File: src/rtl/fm_dist_scheduler.sv
// fm_dist_scheduler: clamps distance samples and slews them toward the FM DAC on PWM-period boundaries, gating the DAC enable
module fm_dist_scheduler #(
   parameter int WIDTH      = 13,
   parameter int MAX_DIST   = 2000,
   parameter int STEP_MAX   = 16,
   parameter int UPDATE_DIV = 4,
   parameter int TIMEOUT    = 50000
) (
   input  logic             clk,
   input  logic             reset,
   input  logic             start,
   input  logic             stop,
   input  logic [WIDTH-1:0] dist_in,
   input  logic             dist_valid,
   output logic             dist_ready,
   input  logic             pwm_zero,
   output logic [WIDTH-1:0] distance_out,
   output logic             dac_enable,
   output logic [1:0]       state_out,
   output logic             stale
);
   localparam int DW = $clog2(UPDATE_DIV + 1);
   localparam int TW = $clog2(TIMEOUT + 1);
   typedef enum logic [1:0] {IDLE = 2'b00, ACQUIRE = 2'b01, TRACK = 2'b10, STALE = 2'b11} state_t;
   state_t state, next_state;
   logic [WIDTH-1:0] target, clamped, diff, step_size, slewed;
   logic [DW-1:0] div;
   logic [TW-1:0] tcnt;
   logic accept, track_pulse, tick, timeout, up;
   assign dist_ready  = state != IDLE;
   assign stale       = state == STALE;
   assign state_out   = state;
   assign accept      = dist_valid & dist_ready;
   assign clamped     = dist_in > WIDTH'(MAX_DIST) ? WIDTH'(MAX_DIST) : dist_in;
   assign track_pulse = state == TRACK && pwm_zero;
   assign tick        = track_pulse && div == DW'(UPDATE_DIV - 1);
   assign timeout     = track_pulse && !accept && tcnt == TW'(TIMEOUT - 1);
   // Step of at most STEP_MAX toward target; since target is already clamped the result stays in range
   always_comb begin
      up        = target > distance_out;
      diff      = up ? target - distance_out : distance_out - target;
      step_size = diff > WIDTH'(STEP_MAX) ? WIDTH'(STEP_MAX) : diff;
      slewed    = up ? distance_out + step_size : distance_out - step_size;
   end
   // Next-state logic; stop overrides every other request, including start in IDLE
   always_comb begin
      next_state = state;
      if (stop)
         next_state = IDLE;
      else
         case (state)
            IDLE:    next_state = start ? ACQUIRE : IDLE;
            ACQUIRE: next_state = accept ? TRACK : ACQUIRE;
            TRACK:   next_state = timeout ? STALE : TRACK;
            STALE:   next_state = accept ? TRACK : STALE;
            default: next_state = IDLE;
         endcase
   end
   // State, outputs and counters; a tick coinciding with an accept still slews toward the old target
   always_ff @(posedge clk) begin
      if (reset) begin
         state        <= IDLE;
         distance_out <= '0;
         target       <= '0;
         dac_enable   <= 1'b0;
         div          <= '0;
         tcnt         <= '0;
      end else begin
         state      <= next_state;
         dac_enable <= next_state == TRACK;
         if (accept)
            target <= clamped;
         if (!stop && accept && (state == ACQUIRE || state == STALE))
            distance_out <= clamped;
         else if (!stop && tick)
            distance_out <= slewed;
         div  <= stop ? '0 : tick ? '0 : track_pulse ? div + 1'b1 : div;
         tcnt <= (stop || accept) ? '0 :
                 (track_pulse && tcnt != TW'(TIMEOUT - 1)) ? tcnt + 1'b1 : tcnt;
      end
   end
endmodule
File: config.mk
export PLATFORM = asap7
export DESIGN_NAME = fm_dist_scheduler
export DESIGN_NICKNAME = d
export VERILOG_FILES = /design/src/rtl/fm_dist_scheduler.sv
export SDC_FILE = /design/constraint.sdc
export NUM_CORES = 1
export LEC_CHECK = 0
export BUFFER_PORTS_ARGS = -buffer_cell BUFx2_ASAP7_75t_R
export CAP_MARGIN = 10
export CORE_MARGIN = 3
export CORE_UTILIZATION = 61
export CORNER = WC
export CTS_BUF_LIST = BUFx4_ASAP7_75t_R BUFx8_ASAP7_75t_R BUFx16f_ASAP7_75t_R
export DETAILED_ROUTE_END_ITERATION = 8
export PLACE_DENSITY = 0.91
export RECOVER_POWER = 100
export SLEW_MARGIN = 20
export SYNTH_ARGS = -nofsm -noshare
export SYNTH_HDL_FRONTEND = slang
export SYNTH_SLANG_ARGS = --single-unit
File: constraint.sdc
# times in ps, capacitances in fF
create_clock -name clk -period 1020 [get_ports clk]
set_clock_uncertainty 10 [all_clocks]
set_input_delay 102 -clock clk [delete_from_list [all_inputs] [get_ports clk]]
set_output_delay 102 -clock clk [all_outputs]
set_load 2 [all_outputs]
# Word-level counts from Yosys, hierarchy flattened
# Cells that the tools add are included.
[totals]
register_bits = 48
input_bits = 19
out_inout_bits = 18
elab_cells = 52
[classes]
n_addsub = 6
n_lt_le_gt_ge = 3
eq_ne = 7
n_mux = 12
n_bitwise = 1
n_reduce_logical = 17
[op_table]
columns = ["cell", "count"]
rows = [
  ["$mux W13", 6],
  ["$sub A13 B13 Y13", 3],
  ["$add A16 B1 Y16 const B", 1],
  ["$eq A16 B16 Y1 const B", 1],
  ["$ne A16 B16 Y1 const B", 1],
  ["$add A13 B13 Y13", 1],
  ["$gt A13 B11 Y1 const B", 1],
  ["$gt A13 B13 Y1", 1],
  ["$gt A13 B5 Y1 const B", 1],
  ["$logic_and A1 B1 Y1", 8],
  ["$pmux W2 S4", 1],
  ["$eq A2 B2 Y1 const B", 3],
  ["$mux W2", 2],
  ["$reduce_bool A2 Y1", 2],
  ["$add A3 B1 Y3 const B", 1],
  ["$eq A3 B2 Y1 const B", 1],
  ["$mux W1", 3],
  ["$reduce_or A3 Y1", 1],
  ["$eq A2 B1 Y1 const B", 1],
  ["$logic_not A1 Y1", 2],
  ["$logic_not A2 Y1", 1],
  ["$logic_or A1 B1 Y1", 2],
  ["$reduce_or A2 Y1", 1],
  ["$and A1 B1 Y1", 1],
]

# Depth between registers and ports, before layout
# Gate-level depths: netlist (run 1).
[logic_depth]
word_depth = 9
ltp_mapped = 22
mapped_depth_nobuf = 18

# Least setup slack after synthesis (run 1)
# No wires, ideal clock.
[synth_timing]
kind = "flip-flop to flip-flop"
startpoint = "register distance_out[5]"
endpoint = "register distance_out[7]"
setup_ps = 26.9
arrival_time_ps = 916.5
required_ps = 983.1
setup_slack_ps = 66.6
stages_incl_launch_ff = 22
cell_sequence = "DFFHQNx1 > BUFx12f > XNOR2x1 > AND2x4 > AND2x4 > AND4x2 > AO21x2 > AND2x4 > BUFx6f > NOR2x1 > AO21x1 > XNOR2x2 > OR3x1 > FAx1 > AND2x2 > OA21x2 > OR4x1 > AND2x2 > AO32x1 > XNOR2x1 > OA211x2 > BUFx6f"
[synth_via]
elab_chain_cells = 8
word_cells_on_any_way = 11
cone_classes = "add/sub: 4; order compare: 2; mux: 5"
[synth_lines]
columns = ["item", "line_no", "source"]
rows = [
  ["from (decl)", "17", "output logic [WIDTH-1:0] distance_out,"],
  ["from (signal assigned)", "74", "distance_out <= clamped;"],
  ["from (signal assigned)", "76", "distance_out <= slewed;"],
  ["$sub A13 B13 Y13 / $gt A13 B13 Y1 (equally long branches)", "41, 40", ""],
  ["$mux W13", "41", "diff = up ? target - distance_out : distance_out - target;"],
  ["$gt A13 B5 Y1", "42", "step_size = diff > WIDTH'(STEP_MAX) ? WIDTH'(STEP_MAX) : diff;"],
  ["$mux W13", "42", ""],
  ["$sub A13 B13 Y13 / $add A13 B13 Y13 (equally long branches)", "43", "slewed = up ? distance_out + step_size : distance_out - step_size;"],
  ["$mux W13 (*)", "43", ""],
  ["$mux W13 (*)", "75", "else if (!stop && tick)"],
  ["$mux W13 (*)", "73", "if (!stop && accept && (state == ACQUIRE || state == STALE))"],
]
# Every way passes the cells marked *; elsewhere a longest branch is shown, timed or not. The select of a mux whose other input is x is not followed.
# A chain may end at the register's enable or synchronous reset.

# Worst setup path after layout (run 1)
[layout_timing]
startpoint = "register distance_out[1]"
endpoint = "register distance_out[9]"
# The elaborated chain is that of the path after synthesis.

==> results.yml, run 1 <==
route:
  drt_iter0_markers: 171
  ant_nets: 0
  dr_total_vias: 5167
  via_per_inst: 8.06
  route.detailed.drc: 0
  finalWirelength_mm: 1.48
  wl_per_cell_um: 2.32
  first_pass_iters: 4
setup_path:
  end_kind: "register"
  r2r_start: "distance_out[1]"
  startpoint_type: "register"
  cp_data_required_time_ps: 1074
  ff2ff_setup_slack_ps: 24
  r2r_cells: 17
  critical_path.max_fanout: 7
  arrival_ps: 1050
  r2r_end: "distance_out[9]"
  worstSetupStartpoint: "distance_out[1]"
  crit_type: "register to register"
clock_tree:
  ctsHoldBuffers: 0
  cts_buffer_depth: 2
  h-tree-depth: 2
  clk_pin_slew_ps: 42
  clock_latency_ps: 84
  cts_tree: "built"
  cts_resized: 0
  cts_root_buf: "BUFx4"
  cts_made_buffers: 5
  clkSinkCount: 46
  cts_setup_buffers: 0
floorplan:
  start_util_pct: 63.8
  fp.dieH_um: 16.4
  coreArea_sq_um: 103
  fp.dieArea_sq_um: 268
  io_pins: 37
  rows: 37
  die_w_um: 16.4
run:
  maxCapViolations: 0
timing:
  min_period_over_period_pct: 97.7
  grt_setup_unrepaired: "false"
  max_freq_mhz: 1000
  finalWorstPathRequiredPeriod_ps: 996
  fin_setup_tns_ps: 0
  worst-slew-pin-transition_ps: 206
  slew_violations: 0
  slew_headroom_pct: 35.5
  worst_slack_ps: 24.0
  setup_viol_count_final: 0
  hold_viol: 0
grt:
  grt_pass1_wl_mm: 2.32
  grt_pass1_vias: 4676
  grt.total_usage_pct: 6.50
  overflow: 0
  grt_max_degree: 20
placed_design:
  dp_slack_ps: 39.1
  gp_congestion: 0.602
  place.port_buffers: 36
  hpwl_mm: 1.23
synth:
  postSynthCellCount: 542
  netlist_area_sq_um: 65.8
  avgSynthCellArea_sq_um: 0.121
  syn-num-nets: 562
  ys_warn_count: 1
  synth_cell_types: 53
  yosysSeqAreaShare_pct: 20.4
  ys_seq_elements: 46
worst_hold_path:
  worstHoldPathType: "primary input to register"
  whs_endpoint: "distance_out[4]"
  min-delay-start: "reset"
  worstHoldPathCells: 2
power:
  p_per_area_nw_per_um2: 2020
  p_leak_uw: 0.945
  ir_drop_uv: 920
final_layout:
  synthToLayoutAreaGrowth_pct: 4.48
  antennaDiodeCount: 0
  final_nets: 586
  drive_above_1_share_pct: 39.0
run_status:
  status: "completed"
per-stage QoR:
step	hold WS, ps	power [uW]	cells	utilization (%)	cell area, sq um
6_report	41.8	138	641	66.7	68.7
5_1_grt	41.6	142	641	66.7	68.7
4_1_cts	42.2	138	641	66.8	68.8
3_5_place_dp	84.4	116	633	66.0	68.0
3_3_place_gp	83.0	115	633	66.0	68.0
2_1_floorplan	80.3	110	542	-	65.8
registers in the layout (all words and copies together), names as in the netlist:
| name | flops |
|---|---|
| dac_enable | 1 |
| distance_out | 13 |
| div | 3 |
| state_out | 2 |
| target | 11 |
| tcnt | 16 |
where the power goes:
part | leakage (uW) | switching (uW) | internal (uW)
Clock | 0.0126 | 13.4 | 9.99
Combinational | 0.816 | 34.6 | 34.4
Sequential | 0.117 | 1.99 | 43.1
critical path: stages, from the launching register on:
cell      delay [ps]
DFFHQNx1         132
XOR2x2            67
OR3x2             66
AO31x2            46
AO21x1            44
XNOR2x2           46
AND4x1            43
AND4x2            60
AOI21x1           33
OR3x1             64
FAx1              68
AND2x2            55
OA21x2            33
OR4x1             33
AND5x1            72
OA21x2            38
OA21x2            30
OA21x2            31
logic make-up after synthesis:
| group | count (synthesis) | synth area share [%] |
|---|---|---|
| DFF | 46 | 20.4 |
| AOI/OAI and AO/OA | 140 | 25.8 |
| and+or+nand+nor | 228 | 33.4 |
| buffers and inverters | 82 | 9.22 |
| xor gates and xnor gates | 40 | 9.91 |
| adders and majority gates | 6 | 1.31 |
cell usage in the layout, fill, tap and decap left out, drive strengths merged, types with 3 or more instances in the layout:
| cell | instances |
|---|---|
| AND5 | 6 |
| AND2 | 50 |
| MAJ | 5 |
| AND4 | 17 |
| NOR2 | 14 |
| NOR3 | 5 |
| AOI221 | 6 |
| AO22 | 5 |
| XOR2 | 8 |
| AOI22 | 3 |
| AO31 | 5 |
| BUF | 54 |
| OAI21 | 11 |
| NAND2 | 40 |
| OR2 | 11 |
| OR5 | 3 |
| XNOR2 | 32 |
| AO21 | 40 |
| AO32 | 9 |
| OR3 | 28 |
| OR4 | 11 |
| AND3 | 39 |
| OA211 | 18 |
| OA21 | 23 |
| AOI21 | 7 |
| AOI211 | 7 |
| DFFHQN | 46 |
| INV | 53 |
| NAND3 | 4 |
synthesized netlist by cell type (all sizes together):
library cell,number,share of area [%]
INV,52,4.1
AND2,50,7.1
DFFHQN,46,20
AO21,40,5.4
NAND2,40,5.3
AND3,39,5.2
XNOR2,32,8.0
BUF,30,5.1
OR3,28,3.7
OA21,23,3.6
OA211,18,3.2
AND4,17,2.7
NOR2,14,1.9
OAI21,11,2.0
OR2,11,1.5
OR4,11,1.7
AO32,9,1.6
XOR2,8,2.0
AOI211,7,1.9
AOI21,7,1.2
AND5,6,1.3
AOI221,6,1.9
AO22,5,1.0
AO31,5,1.8
MAJ,5,1.0
NOR3,5,1.2
NAND3,4,1.2
AOI22,3,0.66
OR5,3,0.53
OA31,2,0.66
AO211,1,0.35
AO221,1,0.22
AO222,1,0.27
AO33,1,0.22
FA,1,0.31
area by class of cell:
type / count / area, sq um
clock inverters: 1 / 0.0729
well taps: 74 / 2.16
inverters: 52 / 2.64
repair buffers: 47 / 3.43
flip-flops and latches: 46 / 13.4
multi-input cells: 414 / 46.3
fillers: 516 / 34.3
clock buffers: 7 / 0.714
worst max path at each step:
stage                                  to  depth (start not counted)
final                     distance_out[9]                         17
after global routing      distance_out[9]                         18
after CTS                 distance_out[9]                         17
after detailed placement  distance_out[9]                         17
after global placement    distance_out[9]                         17
after floorplan           distance_out[7]                         21
layer usage:
metal	wire length [um]	up-vias	part of all wire, %	GRT usage, %
M1	-	1963	-	-
M2	485	2739	33	14.1
M3	734	426	49	13.5
M4	231	39	16	2.64
M5	33	0	2.2	1.13
M6	0	0	0	0
M7	0	-	0	0
Note: power is estimated with default switching activity, not from simulation.
==> run 2: changes to the inputs <==
--- a/config.mk
+++ b/config.mk
@@ -14,6 +14,7 @@
 export DETAILED_ROUTE_END_ITERATION = 8
 export PLACE_DENSITY = 0.91
 export RECOVER_POWER = 100
+export REMOVE_ABC_BUFFERS = 1
 export SLEW_MARGIN = 20
 export SYNTH_ARGS = -nofsm -noshare
 export SYNTH_HDL_FRONTEND = slang
==> results.yml, run 2 (synthesis gave the netlist of run 1 again) <==
floorplan:
  io_pins: 37
  start_util_pct: 63.8
  fp.dieH_um: 16.4
  coreArea_sq_um: 103
  die_w_um: 16.4
  fp.dieArea_sq_um: 268
  rows: 37
timing:
  hold_viol: 0
  worst_slack_ps: 19.7
  min_period_over_period_pct: 98.1
  fin_setup_tns_ps: 0
  setup_viol_count_final: 0
  finalWorstPathRequiredPeriod_ps: 1000
  slew_violations: 0
  max_freq_mhz: 1000
  worst-slew-pin-transition_ps: 205
  slew_headroom_pct: 36.0
  grt_setup_unrepaired: "false"
final_layout:
  final_cell_mix: "BUFx2 (47), INVx1 (46), DFFHQNx1 (46)"
  synthToLayoutAreaGrowth_pct: 4.68
  final_area_sq_um: 68.9
  final_nets: 586
  top_register: "tcnt"
  reg_top3: "tcnt: 16 flops, distance_out: 13 flops, target: 11 flops"
  drive_above_1_share_pct: 38.6
  mostFrequentLayoutCell: "BUFx2"
  antennaDiodeCount: 0
  largest_reg_flops: 16
clock_tree:
  cts_buffer_depth: 2
  cts_resized: 0
  h-tree-depth: 2
  cts_tree: "built"
  ctsHoldBuffers: 0
  cts_made_buffers: 5
  cts_root_buf: "BUFx4"
  clk_pin_slew_ps: 40
  clkSinkCount: 46
  clock_latency_ps: 85
  cts_setup_buffers: 0
route:
  ant_nets: 0
  first_pass_iters: 5
  routed-wl-m3_um: 735
  dr_total_vias: 5126
  wl_per_cell_um: 2.30
  drt_iter0_markers: 147
  finalWirelength_mm: 1.48
  route.detailed.drc: 0
  via_per_inst: 8.00
  wl_m4_um: 201
  wl_m2_um: 490
grt:
  grt_pass1_vias: 4614
  overflow: 0
  grt.m4_usage_pct: 2.09
  grt_pass1_wl_mm: 2.29
  grt_most_used_layer: "M2"
  grt_max_degree: 20
  grt_util_m2_pct: 13.7
  m3_usage_pct: 13.3
  grt.total_usage_pct: 6.39
worst_hold_path:
  worstHoldPathType: "primary input to register"
placed_design:
  place.port_buffers: 36
  postPlaceCellArea_sq_um: 68.0
  dp_slack_ps: 42.7
  gp_congestion: 0.598
  hpwl_mm: 1.22
setup_path:
  critical_path.max_fanout: 7
  worstSetupStartpoint: "distance_out[1]"
  crit_type: "register to register"
  cp_data_required_time_ps: 1077
  ff2ff_setup_slack_ps: 20
  arrival_ps: 1058
  r2r_end: "distance_out[9]"
  startpoint_type: "register"
  end_kind: "register"
  r2r_start: "distance_out[1]"
  crit_end: "distance_out[9]"
  r2r_cells: 17
power:
  p_per_area_nw_per_um2: 2080
  ir_drop_uv: 845
  p_leak_uw: 0.950
run:
  maxCapViolations: 0
run_status:
  status: "completed"
## run 2: cell types whose count changed in the layout (fill, tap and decap cells not counted)
cell and change:
BUFx4 -2, AND4x1 +1, AND4x2 -1, BUFx16f +1
BUFx8 +1, INVx2 +1, INVx3 -1, NAND3x1 +1
NAND3x2 -1
## run 2: worst min path at each step
stage                                 end  startpoint  cells after the start
after global routing      distance_out[4]       reset                      2
after floorplan                    div[2]      div[2]                      2
after CTS                 distance_out[4]       reset                      2
final                     distance_out[4]       reset                      2
after global placement             div[2]      div[2]                      2
after detailed placement           div[1]      div[1]                      2
## run 2: cell type report
class / count / area [sq um]
clock buffer: 7 / 1.01
clock inverter: 1 / 0.0583
fill: 504 / 34.2
inverter: 52 / 2.64
multi-input combinational: 414 / 46.2
sequential: 46 / 13.4
tap: 74 / 2.16
timing repair buffer: 47 / 3.43
## run 2: power by group
group	leakage [uW]	internal [uW]	switching, uW
Sequential	0.117	43.1	1.95
Combinational	0.814	34.2	34.5
Clock	0.0193	14.9	13.9
Total	0.950	92.2	50.4
## run 2: metrics by stage
stage	cells	total power, uW	hold slack (ps)	utilization [%]
floorplan	512	106	80.3	-
global placement	633	115	82.9	66.0
detailed placement	633	116	87.9	66.0
CTS	641	143	42.5	67.0
global route	641	147	42.2	66.8
finish	641	144	41.8	66.8
## run 2: worst max-delay path: stages, from the launching register on
cell and delay, ps:
DFFHQNx1 132, XOR2x2 68, OR3x2 67, AO31x2 48, AO21x1 46, XNOR2x2 47
AND4x1 45, AND4x1 61, AOI21x1 30, OR3x1 57, FAx1 77, AND2x2 59
OA21x2 33, OR4x1 32, AND5x1 70, OA21x2 37, OA21x2 30, OA21x2 30
## run 2: layer usage
layer | vias up | share of wire, %
M1 | 1962 | -
M2 | 2742 | 33
M3 | 380 | 50
M4 | 42 | 14
M5 | 0 | 3.4
M6 | 0 | 0
M7 | - | 0
==> run 3: changes to the inputs <==
--- a/config.mk
+++ b/config.mk
@@ -8,11 +8,11 @@
 export BUFFER_PORTS_ARGS = -buffer_cell BUFx2_ASAP7_75t_R
 export CAP_MARGIN = 10
 export CORE_MARGIN = 3
-export CORE_UTILIZATION = 61
+export CORE_UTILIZATION = 55
 export CORNER = WC
 export CTS_BUF_LIST = BUFx4_ASAP7_75t_R BUFx8_ASAP7_75t_R BUFx16f_ASAP7_75t_R
 export DETAILED_ROUTE_END_ITERATION = 8
-export PLACE_DENSITY = 0.91
+export PLACE_DENSITY = 0.86
 export RECOVER_POWER = 100
 export REMOVE_ABC_BUFFERS = 1
 export SLEW_MARGIN = 20
==> results.yml, run 3 (synthesis gave the netlist of run 1 again) <==
clock_tree:
  clk_pin_slew_ps: 41
  cts_root_buf: "BUFx4"
  cts_buffer_depth: 2
  cts_tree: "built"
  cts_resized: 0
  clkSinkCount: 46
  ctsHoldBuffers: 0
  cts_made_buffers: 5
  clock_latency_ps: 86
  h-tree-depth: 2
  cts_setup_buffers: 0
power:
  p_leak_uw: 0.938
  ir_drop_uv: 945
  swShare_pct: 36.8
  p_per_area_nw_per_um2: 2010
  power_frac_comb_pct: 50.4
  clkPwrFrac_pct: 16.8
  p_int_uw: 86.5
  p_switching_uw: 50.9
  seqPwrFrac_pct: 32.7
final_layout:
  regArea_sq_um: 13.4
  drive_above_1_share_pct: 38.9
  final_nets: 585
  synthToLayoutAreaGrowth_pct: 4.39
  reg_top3: "tcnt: 16 flops, distance_out: 13 flops, target: 11 flops"
  largest_reg_flops: 16
  fillers: 585
  final_cell_mix: "INVx1 (46), DFFHQNx1 (46), BUFx2 (46)"
  top_register: "tcnt"
  post-route-util_pct: 59.8
  multi_input_area_sq_um: 46.3
  antennaDiodeCount: 0
setup_path:
  cp_data_required_time_ps: 1076
  critical_path.max_fanout: 9
  end_kind: "register"
  startpoint_type: "register"
  r2r_cells: 18
  ff2ff_setup_slack_ps: 32
  arrival_ps: 1044
  crit_type: "register to register"
timing:
  hold_viol: 0
  slew_headroom_pct: 35.6
  worst-slew-pin-transition_ps: 206
  slew_violations: 0
  finalWorstPathRequiredPeriod_ps: 988
  setup_viol_count_final: 0
  grt_setup_unrepaired: "false"
  fin_setup_tns_ps: 0
  min_period_over_period_pct: 96.8
  max_freq_mhz: 1010
grt:
  grt_max_degree: 20
  grt.total_usage_pct: 6.09
  grt_pass1_vias: 4712
  overflow: 0
  grt_pass1_wl_mm: 2.32
floorplan:
  die_w_um: 16.9
  io_pins: 37
  fp.dieH_um: 16.9
  fp.dieArea_sq_um: 287
  coreArea_sq_um: 115
  rows: 39
  start_util_pct: 57.3
route:
  dr_total_vias: 5116
  first_pass_iters: 4
  drt_iter0_markers: 130
  via_per_inst: 7.94
  wl_per_cell_um: 2.33
  route.detailed.drc: 0
  ant_nets: 0
  finalWirelength_mm: 1.50
placed_design:
  hpwl_mm: 1.24
  place.port_buffers: 36
  gp_congestion: 0.575
worst_hold_path:
  worstHoldPathCells: 2
  worstHoldPathType: "primary input to register"
run:
  maxCapViolations: 0
run_status:
  status: "completed"
run 3: per-layer routing:
layer / wire (um) / vias up / track usage (%)
M1: - / 1958 / -
M2: 488 / 2730 / 12.5
M3: 774 / 376 / 13.3
M4: 191 / 48 / 1.91
M5: 47 / 2 / 1.43
M6: 0 / 2 / 0
M7: 0 / - / 0
run 3: path summary, 6_finish.rpt:
check                       start         endpoint
setup / recovery  distance_out[5]  distance_out[9]
hold / removal              reset  distance_out[4]
setup reg to reg  distance_out[5]  distance_out[9]
hold reg to reg            div[2]           div[2]
run 3: final cells by class:
| class | instances | share of cell area (%) |
|---|---|---|
| Multi-Input combinational cell | 414 | 67.4 |
| Sequential cell | 46 | 19.5 |
| Timing Repair Buffer | 46 | 4.88 |
| Inverter | 52 | 3.72 |
| Tap cell | 78 | 3.31 |
| Clock buffer | 6 | 0.892 |
| Clock inverter | 2 | 0.234 |
run 3: critical path: stages (launching register included):
cell and delay (ps):
DFFHQNx1 136, XNOR2x1 68, AND2x4 50, AND2x4 32
AND4x2 68, AO21x2 55, AND2x4 38, NOR2x1 18
AO21x1 36, XNOR2x2 43, OR3x1 53, FAx1 68
AND2x2 55, OA21x2 34, OR4x1 32, AND5x1 71
OA21x2 38, OA21x2 30, OA21x2 31
run 3: per-stage QoR:
stage               power [uW]  cells  instance area, sq um  hold WS [ps]  setup WS (ps)
floorplan                  106    512                  62.4          80.3           46.9
global placement           115    636                  68.1          83.7           63.6
detailed placement         116    636                  68.1          85.5           44.6
CTS                        138    644                  68.8          40.9           41.1
global route               142    644                  68.7          40.4           5.72
finish                     138    644                  68.7          41.6           32.2
run 3: power groups by stage:
| stage | sequential (uW) | clock [uW] | combinational (uW) |
|---|---|---|---|
| 2_1_floorplan | 47.0 | 0 | 59.0 |
| 5_1_grt | 45.4 | 24.3 | 72.2 |
| 3_5_place_dp | 47.1 | 0 | 68.9 |
| 4_1_cts | 45.3 | 23.2 | 69.1 |
| 6_report | 45.3 | 23.3 | 69.8 |
| 3_3_place_gp | 47.1 | 0 | 67.9 |
